### config.mk
export PLATFORM = asap7
export DESIGN_NAME = id_ex_latch
export DESIGN_NICKNAME = d
export VERILOG_FILES = /design/src/rtl/id_ex_latch.sv
export SDC_FILE = /design/constraint.sdc
export NUM_CORES = 1
export LEC_CHECK = 0
export ABC_AREA = 1
export BUFFER_PORTS_ARGS = -buffer_cell BUFx2_ASAP7_75t_R
export CAP_MARGIN = 20
export CORE_MARGIN = 1.5
export CORE_UTILIZATION = 45
export CORNER = WC
export CTS_CLUSTER_SIZE = 25
export DETAILED_ROUTE_END_ITERATION = 12
export MAX_ROUTING_LAYER = M5
export PLACE_DENSITY = 0.78
export SETUP_SLACK_MARGIN = 40.0
export SLEW_MARGIN = 20
export SYNTH_ARGS = -nofsm -noshare
export SYNTH_HDL_FRONTEND = slang
export SYNTH_SLANG_ARGS = --single-unit
### constraint.sdc
# times in ps, capacitances in fF
create_clock -name CLK -period 455 [get_ports CLK]
set_clock_uncertainty 10 [all_clocks]
set_input_delay 22.75 -clock CLK [delete_from_list [all_inputs] [get_ports CLK]]
set_output_delay 22.75 -clock CLK [all_outputs]
set_load 0.5 [all_outputs]
### src/rtl/id_ex_latch.sv
// id_ex_latch: decode->execute pipeline register of the 5-stage MIPS pipeline.
// Captures decoded controls, operands, immediates and register IDs on enabled
// cycles, holds on stall, loads an all-zero bubble on flush, and freezes once
// a valid halt instruction has been captured.
// Optional feature macro: ID_EX_BUBBLE_CNT_EN adds a saturating count of
// flush-inserted bubbles on bubble_cnt_o; without it the port is tied to 0.
module id_ex_latch #(
    parameter int WORD_W = 32,
    parameter int REG_W  = 5,
    parameter int CTRL_W = 12,
    parameter int CNT_W  = 16
) (
    input  logic                 CLK,
    input  logic                 nRST,
    input  logic                 en,
    input  logic                 flush,
    input  logic [WORD_W-1:0]    nPC_i,
    input  logic [WORD_W-1:0]    instr_i,
    input  logic [WORD_W-1:0]    rdat1_i,
    input  logic [WORD_W-1:0]    rdat2_i,
    input  logic [WORD_W-1:0]    imm_i,
    input  logic [WORD_W-1:0]    lui_i,
    input  logic [4:0]           shamt_i,
    input  logic [3*REG_W-1:0]   regs_i,
    input  logic [CTRL_W-1:0]    ctrl_i,
    output logic [WORD_W-1:0]    nPC_o,
    output logic [WORD_W-1:0]    instr_o,
    output logic [WORD_W-1:0]    rdat1_o,
    output logic [WORD_W-1:0]    rdat2_o,
    output logic [WORD_W-1:0]    imm_o,
    output logic [WORD_W-1:0]    lui_o,
    output logic [4:0]           shamt_o,
    output logic [3*REG_W-1:0]   regs_o,
    output logic [CTRL_W-1:0]    ctrl_o,
    output logic                 valid_o,
    output logic                 halt_o,
    output logic [CNT_W-1:0]     bubble_cnt_o
);

    logic [WORD_W-1:0]  npc_q,   npc_d;
    logic [WORD_W-1:0]  instr_q, instr_d;
    logic [WORD_W-1:0]  rdat1_q, rdat1_d;
    logic [WORD_W-1:0]  rdat2_q, rdat2_d;
    logic [WORD_W-1:0]  imm_q,   imm_d;
    logic [WORD_W-1:0]  lui_q,   lui_d;
    logic [4:0]         shamt_q, shamt_d;
    logic [3*REG_W-1:0] regs_q,  regs_d;
    logic [CTRL_W-1:0]  ctrl_q,  ctrl_d;
    logic               valid_q, valid_d;
    logic               halt_q,  halt_d;
    logic               bubble_load;

    // Next-state selection: frozen > flush > en > hold.
    always_comb begin
        npc_d       = npc_q;
        instr_d     = instr_q;
        rdat1_d     = rdat1_q;
        rdat2_d     = rdat2_q;
        imm_d       = imm_q;
        lui_d       = lui_q;
        shamt_d     = shamt_q;
        regs_d      = regs_q;
        ctrl_d      = ctrl_q;
        valid_d     = valid_q;
        halt_d      = halt_q;
        bubble_load = 1'b0;
        if (!halt_q) begin
            if (flush) begin
                // All-zero bubble: ctrl 0 disables writes/memory, instr 0 is sll $0.
                npc_d       = '0;
                instr_d     = '0;
                rdat1_d     = '0;
                rdat2_d     = '0;
                imm_d       = '0;
                lui_d       = '0;
                shamt_d     = '0;
                regs_d      = '0;
                ctrl_d      = '0;
                valid_d     = 1'b0;
                bubble_load = 1'b1;
            end else if (en) begin
                npc_d   = nPC_i;
                instr_d = instr_i;
                rdat1_d = rdat1_i;
                rdat2_d = rdat2_i;
                imm_d   = imm_i;
                lui_d   = lui_i;
                shamt_d = shamt_i;
                regs_d  = regs_i;
                ctrl_d  = ctrl_i;
                valid_d = 1'b1;
                halt_d  = ctrl_i[0];
            end
        end
    end

    // Pipeline register state with asynchronous clear to a bubble.
    always_ff @(posedge CLK or negedge nRST) begin
        if (!nRST) begin
            npc_q   <= '0;
            instr_q <= '0;
            rdat1_q <= '0;
            rdat2_q <= '0;
            imm_q   <= '0;
            lui_q   <= '0;
            shamt_q <= '0;
            regs_q  <= '0;
            ctrl_q  <= '0;
            valid_q <= 1'b0;
            halt_q  <= 1'b0;
        end else begin
            npc_q   <= npc_d;
            instr_q <= instr_d;
            rdat1_q <= rdat1_d;
            rdat2_q <= rdat2_d;
            imm_q   <= imm_d;
            lui_q   <= lui_d;
            shamt_q <= shamt_d;
            regs_q  <= regs_d;
            ctrl_q  <= ctrl_d;
            valid_q <= valid_d;
            halt_q  <= halt_d;
        end
    end

`ifdef ID_EX_BUBBLE_CNT_EN
    logic [CNT_W-1:0] cnt_q, cnt_d;

    function automatic logic [CNT_W-1:0] sat_inc(input logic [CNT_W-1:0] v);
        return (&v) ? v : v + 1'b1;
    endfunction

    // Saturating bubble count, advanced only on flush-loaded bubbles.
    always_comb begin
        cnt_d = cnt_q;
        if (bubble_load) cnt_d = sat_inc(cnt_q);
    end

    // Bubble counter register, cleared only by reset.
    always_ff @(posedge CLK or negedge nRST) begin
        if (!nRST) cnt_q <= '0;
        else       cnt_q <= cnt_d;
    end

    assign bubble_cnt_o = cnt_q;
`else
    logic unused_bubble;
    assign unused_bubble = bubble_load;
    assign bubble_cnt_o  = '0;
`endif

    assign nPC_o   = npc_q;
    assign instr_o = instr_q;
    assign rdat1_o = rdat1_q;
    assign rdat2_o = rdat2_q;
    assign imm_o   = imm_q;
    assign lui_o   = lui_q;
    assign shamt_o = shamt_q;
    assign regs_o  = regs_q;
    assign ctrl_o  = ctrl_q;
    assign valid_o = valid_q;
    assign halt_o  = halt_q;

endmodule

==> results_dict.tcl, run 1 <==
set metrics [dict create \
    yosys_warnings 1 \
    first_global_vias 15530 \
    synth_area_leaders "DFFASRHQNx1, OAI21x1, NAND2x1" \
    required_ps 559 \
    violations "negative hold slack, max-slew violations" \
    cts_sinks 226 \
    die_w_um 23.01 \
    synth_area_leader_cell "DFFASRHQNx1" \
    cts_buffers 29 \
    drc_errors 0 \
    clock_latency_ps 147 \
    initial_core_util_pct 45.75 \
    finalSetupViolCount 0 \
    drtAntennaViolNets 0 \
    max_freq_mhz 2387 \
    wirelength_um 7243 \
    crit_fanout 28 \
    hold_path_depth 6 \
    synthCells 1248 \
    ios 470 \
    cts_tree "built" \
    p_leak_uw 3.757 \
    dp_hpwl_um 3634 \
    grt_use_total_pct 16.41 \
    cts-root-buf "BUFx4" \
    final_util_pct 75.62 \
    synth-seq-area-share_pct 47.56 \
    synth_cell_type_count 15 \
    die_h_um 23.01 \
    gp_congestion 0.6303 \
    async_reset_ff_share_pct 100.0 \
    hold_class "in2reg" \
    drive_above_1_share_pct 52.08 \
    slew_viol_final 23 \
    antenna_cells 0 \
    wl_per_cell_um 2.412 \
    critPathLaunchType "flip-flop" \
    avgSynthCellArea_um2 0.1444 \
    area_growth_pct 65.31 \
    status "finished, violations left" \
    hold_violations 54 \
    coreArea_um2 393.8 \
    grt_pass1_wl_um 8618 \
    crit_arrival_ps 523 \
    synth_flop_cell "DFFASRHQNx1" \
    maxCapViolCount 0 \
    synth.most_common_cell "OAI21x1" \
    grt_max_degree 76 \
    synth_top_cell_area_share_pct 47.56 \
    cp_cell_sequence "BUFx6f, BUFx2, OAI21x1, BUFx6f, BUFx10, OAI21x1, BUFx2" \
    clk_pin_slew_ps 24 \
    slowest_stage "DFFASRHQNx1" \
    globalRouteOverflowTotal 0 \
    crit_type "reg2reg" \
    tightestPinTransition_ps 332.3 \
    slew_headroom_pct -3.849 \
    hold-worst-slack_ps -26.50 \
    first_pass_iters 6 \
    period_needed_ps 419.0 \
    final_net_count 3065 \
    ys_ff_latch 226 \
    ys_top_cells_by_count "OAI21x1, DFFASRHQNx1, INVx1" \
    rr_worst_depth 7 \
    max-vdd-ir-drop_mv 1.579 \
    die_area_um2 529.4 \
    rows 73 \
    viasPerCell 6.520 \
    rsz0062_at_grt "true" \
    power_density_nw_per_um2 2852 \
    vias 19580 \
    worstSetupEndpointType "flip-flop" \
    drt_iter0_drc 412 \
    critical_path.max_stage_delay_ps 89 \
    post-route-period-util_pct 92.09 \
    netlist_area_um2 180.2 \
    cts_buffer_depth 3 \
    fin_tns_setup_ps 0 \
    io_buffers 453 \
    htreeDepth 1 \
]
## through the flow
stage          area (um^2)  instances  setup slack [ps]  power (uW)
6_report             297.8       3003             35.98       849.5
5_1_grt              297.8       3003             27.43       869.5
3_5_place_dp         222.3       2026             60.27       354.9
3_3_place_gp         222.3       2026             65.26       354.7
2_1_floorplan        190.6       1488             138.6       313.6
4_1_cts              260.7       2498             47.21       779.9
## kinds of logic after synthesis
group                  after synthesis  synth area share, %
AO/OA/AOI/OAI                      451                29.20
buffers and inverters              343                12.19
flip-flops                         226                47.56
other                                2              0.04856
AND/OR/NAND/NOR                    226                11.01
## per-layer routing
metal / share of wire, % / routed length [um] / track usage [%]
M2: 27 / 1960 / 26.65
M3: 50 / 3610 / 25.64
M4: 17 / 1233 / 5.099
M5: 6.0 / 438 / 4.443
M6: 0 / 0 / -
M7: 0 / 0 / -
## where the power goes
part / leakage [uW] / total [uW] / switching (uW) / internal, uW
clock network: 0.131 / 405 / 175 / 230
logic: 3.22 / 196 / 95.1 / 97.5
registers: 0.407 / 249 / 0 / 248
## worst max-delay path, delay by kind of cell (launching register included)
family,cells,cell delay [ps]
AO/OA/AOI/OAI,2,61
buffers and inverters,5,198
flip-flops,1,89
## cell usage in the layout (no fill, tap or decap), types with 2 or more instances in the layout
master	count
BUFx10	3
BUFx12f	2
BUFx2	1399
BUFx3	12
BUFx4	4
BUFx5	8
BUFx6f	19
BUFx8	35
DFFASRHQNx1	226
INVx1	226
INVx11	2
NAND2x1	224
OAI21x1	450
TIEHIx1	226
TIELOx1	16
## what timing repair did
item                                    4_1_cts  5_1_grt
hold buffers                                417      501
cloned                                        1        0
setup buffers                                 3        4
endpoints found under the hold margin       424      223
endpoints found under the setup margin        1       78
pin swaps                                     0        3
## sequential cells by signal (all words and copies together) (netlist names)
register / flops
imm_o: 32
instr_o: 32
lui_o: 32
nPC_o: 32
rdat1_o: 32
rdat2_o: 32
regs_o: 15
ctrl_o: 12
shamt_o: 5
halt_o: 1
valid_o: 1
## area by class of cell
type | count | area, um^2
Timing Repair Buffer | 1433 | 107.3
Fill cell | 1193 | 95.99
Sequential cell | 226 | 85.67
Multi-Input combinational cell | 677 | 72.43
Tie cell | 242 | 10.59
Inverter | 228 | 10.26
Clock buffer | 50 | 7.232
Tap cell | 146 | 4.257
Clock inverter | 1 | 0.07290
## final timing paths
path                            from     endpoint  slack (ps)
setup / recovery              halt_o  rdat2_o[11]          36
hold / removal             imm_i[13]    imm_o[13]         -26
setup reg to reg              halt_o  rdat2_o[11]          36
hold reg to reg              valid_o      valid_o          75
max in group asynchronous       nRST  instr_o[20]         223
min in group asynchronous       nRST   regs_o[12]          35
Power figures use the tool's default switching activity.
==> inputs of run 2 (changes only) <==
Clock period 455 ps to 450 ps, I/O delays scaled along.
==> run 2 against run 1 <==
The flow finishes with violations (negative hold slack). Critical endpoint is now lui_o[15]. Critical path depth did not move. Largest power group unchanged. Setup slack improved by 2.4 ps. Global-route usage fell by 0.57 points. Core utilization rose by 0.48 points. Power rose by 2.5%.
==> results_dict.tcl, run 2 (synthesized netlist as in run 1, its figures left out) <==
set metrics [dict create \
    clock_latency_ps 145 \
    status "finished, violations left" \
    rows 73 \
    dpl_cell_area_um2 223.2 \
    wl_per_cell_um 2.352 \
    grt_pass1_wl_um 8385 \
    max_freq_mhz 2429 \
    vias 19560 \
    crit_type "reg2reg" \
    wl_m2_um 1921 \
    drive_above_1_share_pct 52.37 \
    initial_core_util_pct 45.75 \
    cts_buffers 29 \
    post-route-period-util_pct 91.48 \
    slew_headroom_pct 45.10 \
    clk_pin_slew_ps 22 \
    cts-root-buf "BUFx4" \
    power_density_nw_per_um2 2906 \
    violations "negative hold slack" \
    cts_sinks 226 \
    coreArea_um2 393.8 \
    drc_errors 0 \
    placedCellCount 2034 \
    cts_tree "built" \
    die_w_um 23.01 \
    max-vdd-ir-drop_mv 1.785 \
    drt_iter0_drc 420 \
    maxCapViolCount 0 \
    wl_m4_um 1221 \
    rsz0062_at_grt "false" \
    first_global_vias 15270 \
    critPathLaunchType "flip-flop" \
    worstSetupEndpointType "flip-flop" \
    grt_max_degree 74 \
    first_pass_iters 4 \
    crit_arrival_ps 516 \
    final_cell_mix "BUFx2, OAI21x1, INVx1, DFFASRHQNx1, TIEHIx1" \
    gp_congestion 0.6141 \
    viasPerCell 6.478 \
    htreeDepth 1 \
    antenna_cells 0 \
    tightestPinTransition_ps 175.7 \
    ios 470 \
    dp_hpwl_um 3649 \
    final_util_pct 76.11 \
    cts_buffer_depth 3 \
    die_area_um2 529.4 \
    globalRouteOverflowTotal 0 \
    fin_tns_setup_ps 0 \
    io_buffers 453 \
    fin_area_um2 299.7 \
    drtAntennaViolNets 0 \
    mostFrequentLayoutCell "BUFx2" \
    hold_violations 69 \
    hold_class "in2reg" \
    finalSetupViolCount 0 \
    final_net_count 3083 \
    slew_viol_final 0 \
    crit_fanout 25 \
    fin_cells 3020 \
    area_growth_pct 66.36 \
    grt_use_total_pct 15.84 \
    period_needed_ps 411.7 \
    wirelength_um 7104 \
    p_leak_uw 3.705 \
    die_h_um 23.01 \
    hold-worst-slack_ps -28.54 \
    wl_m3_um 3553 \
    required_ps 554 \
]
==> run 2: timing repair <==
| action | 4_1_cts | 5_1_grt |
|---|---|---|
| setup buffers | 3 | 8 |
| cloned | 1 | 0 |
| hold buffers | 419 | 505 |
| endpoints found under the setup margin | 1 | 49 |
| pin swaps | 0 | 0 |
| endpoints found under the hold margin | 452 | 226 |
==> run 2: final timing paths <==
path / startpoint / endpoint / slack (ps) / depth (start not counted)
hold reg to reg: valid_o / valid_o / 79 / 1
setup reg to reg: halt_o / lui_o[15] / 38 / 7
setup / recovery: halt_o / lui_o[15] / 38 / 7
hold / removal: rdat1_i[18] / rdat1_o[18] / -29 / 6
max in group asynchronous: nRST / regs_o[14] / 241 / 7
min in group asynchronous: nRST / imm_o[11] / 15 / 6
==> run 2: worst max-delay path, stage by stage (launching register included) <==
cell and delay [ps]:
DFFASRHQNx1 88, BUFx6f 38, BUFx2 36, OAI21x1 25, BUFx6f 46, BUFx12f 44, OAI21x1 33, BUFx2 35
==> run 2: power by group <==
part	internal [uW]	switching [uW]	leakage (uW)	total, uW
logic	105	97.8	3.16	206
registers	251	0	0.407	252
clock network	243	170	0.137	413
total	599	268	3.71	871
==> run 2: cell type report <==
type	count	area [um^2]
Timing Repair Buffer	1450	108.9
Tap cell	146	4.257
Timing Repair inverter	1	0.1166
Tie cell	242	10.59
Multi-Input combinational cell	677	72.43
Sequential cell	226	85.67
Inverter	228	10.29
Clock buffer	50	7.494
Fill cell	1128	94.10
==> run 2: stage by stage <==
step | hold WS [ps] | setup slack [ps] | total power, uW
4_1_cts | -107.4 | 40.22 | 805.3
6_report | -28.54 | 38.33 | 871.0
2_1_floorplan | -15.75 | 133.6 | 317.1
3_5_place_dp | 39.64 | 53.71 | 359.5
5_1_grt | -39.51 | 35.34 | 893.3
3_3_place_gp | 39.37 | 58.98 | 359.1
==> run 2: per-layer routing <==
metal / vias up / share of wire [%] / global-route usage, %
M5: 0 / 5.7 / 3.872
M6: 0 / 0 / -
M1: 6839 / - / -
M7: - / 0 / -
M2: 10090 / 27 / 25.91
M4: 375 / 17 / 5.527
M3: 2256 / 50 / 24.43
==> inputs of run 3 (changes only) <==
Settings changed: RECOVER_POWER set to 100.
==> run 3 against run 2 <==
The run ends with negative hold slack, max-slew violations unresolved. Setup slack got worse by 1.6 ps. Global-route usage stayed put. Die area did not move. Fmax decreased by 0.38%. Sequential power about the same. Combinational power hardly changed. Highest routed layer unchanged. Sequential share of layout area grew 0.063 points. Power hardly changed.
==> results_dict.tcl, run 3 (synthesized netlist as in run 1, its figures left out) <==
set metrics [dict create \
    clk_pin_slew_ps 23 \
    worstSetupEndpointType "flip-flop" \
    crit_type "reg2reg" \
    area_growth_pct 66.00 \
    htreeDepth 1 \
    status "finished, violations left" \
    power_density_nw_per_um2 2912 \
    max-vdd-ir-drop_mv 1.807 \
    slowest_stage "DFFASRHQNx1" \
    grt_use_total_pct 15.84 \
    clock_latency_ps 146 \
    vias 19540 \
    crit_fanout 25 \
    first_pass_iters 4 \
    dp_hpwl_um 3649 \
    cts_buffer_depth 3 \
    grt_pass1_wl_um 8385 \
    cts_buffers 29 \
    final_cell_mix "BUFx2, OAI21x1, INVx1, DFFASRHQNx1, TIEHIx1" \
    slew_headroom_pct -33.92 \
    crit_arrival_ps 518 \
    gp_congestion 0.6141 \
    slew_viol_final 59 \
    die_w_um 23.01 \
    wirelength_um 7118 \
    fin_tns_setup_ps 0 \
    initial_core_util_pct 45.75 \
    drc_errors 0 \
    mostFrequentLayoutCell "BUFx2" \
    die_area_um2 529.4 \
    critical_path.max_stage_delay_ps 88 \
    tightestPinTransition_ps 428.6 \
    viasPerCell 6.469 \
    drive_above_1_share_pct 52.37 \
    period_needed_ps 413.3 \
    regArea_um2 85.67 \
    maxCapViolCount 0 \
    rsz0062_at_grt "false" \
    coreArea_um2 393.8 \
    multi_input_area_um2 72.43 \
    rows 73 \
    cts_sinks 226 \
    cp_cell_sequence "BUFx6f, BUFx2, OAI21x1, BUFx6f, BUFx12f, OAI21x1, BUFx2" \
    cp_num_buf_inv 5 \
    cts_tree "built" \
    io_buffers 453 \
    globalRouteOverflowTotal 0 \
    first_global_vias 15270 \
    drt_iter0_drc 374 \
    ios 470 \
    max_freq_mhz 2420 \
    critPathLaunchType "flip-flop" \
    fillers 1138 \
    post-route-period-util_pct 91.83 \
    p_leak_uw 3.683 \
    hold_class "in2reg" \
    violations "negative hold slack, max-slew violations" \
    finalSetupViolCount 0 \
    wl_per_cell_um 2.357 \
    hold-worst-slack_ps -30.03 \
    hold_violations 78 \
    cts-root-buf "BUFx4" \
    antenna_cells 0 \
    required_ps 555 \
    die_h_um 23.01 \
    critical_path.top_delay_family "buffers and inverters" \
    final_net_count 3083 \
    grt_max_degree 74 \
    drtAntennaViolNets 0 \
]
==> run 3: path summary, 6_finish.rpt <==
check,endpoint,cells past startpoint,start,slack [ps]
hold reg to reg,valid_o,1,valid_o,80
setup / recovery,lui_o[15],7,halt_o,37
hold / removal,rdat1_o[18],6,rdat1_i[18],-30
min in group asynchronous,instr_o[6],6,nRST,57
setup reg to reg,lui_o[15],7,halt_o,37
max in group asynchronous,ctrl_o[3],7,nRST,46
==> run 3: metal layers <==
metal / track usage, % / routed length (um) / vias to the layer above
M1: - / - / 6839
M2: 25.91 / 1920 / 10080
M3: 24.43 / 3571 / 2265
M4: 5.527 / 1225 / 355
M5: 3.872 / 401 / 0
M6: - / 0 / 0
M7: - / 0 / -
==> run 3: tightest hold or removal path, delay by kind of cell <==
family                 cells  cell delay (ps)
buffers and inverters      4              104
AND/OR/NAND/NOR            1               15
AO/OA/AOI/OAI              1               12
==> run 3: through the flow <==
stage | total power, uW | setup WS [ps] | instance area, um^2 | cells | utilization, %
final | 870.7 | 36.75 | 299.1 | 3020 | 75.94
after global routing | 892.6 | 25.00 | 299.1 | 3020 | 75.94
after CTS | 805.3 | 40.22 | 261.9 | 2507 | 66.51
after detailed placement | 359.5 | 53.71 | 223.2 | 2034 | 56.68
after global placement | 359.1 | 58.98 | 223.2 | 2034 | 56.68
after floorplan | 317.1 | 133.6 | 190.6 | 1488 | -
==> run 3: timing repair <==
item                                    4_1_cts  5_1_grt
setup buffers                                 3        8
gates cloned                                  1        0
endpoints found under the hold margin       452      226
hold buffers                                419      505
endpoints found under the setup margin        1       49
==> run 3: layout make-up <==
cell class	instances	area share, %
inverter	228	3.442
sequential	226	28.65
tie	242	3.540
timing repair inverter	1	0.03900
tap	146	1.424
timing repair buffer	1450	36.18
multi-input combinational	677	24.22
clock buffer	50	2.506
==> run 3: report_power, final <==
part | switching, uW | internal, uW | leakage [uW]
registers | 0 | 251 | 0.407
clock network | 170 | 243 | 0.137
logic | 97.8 | 105 | 3.14
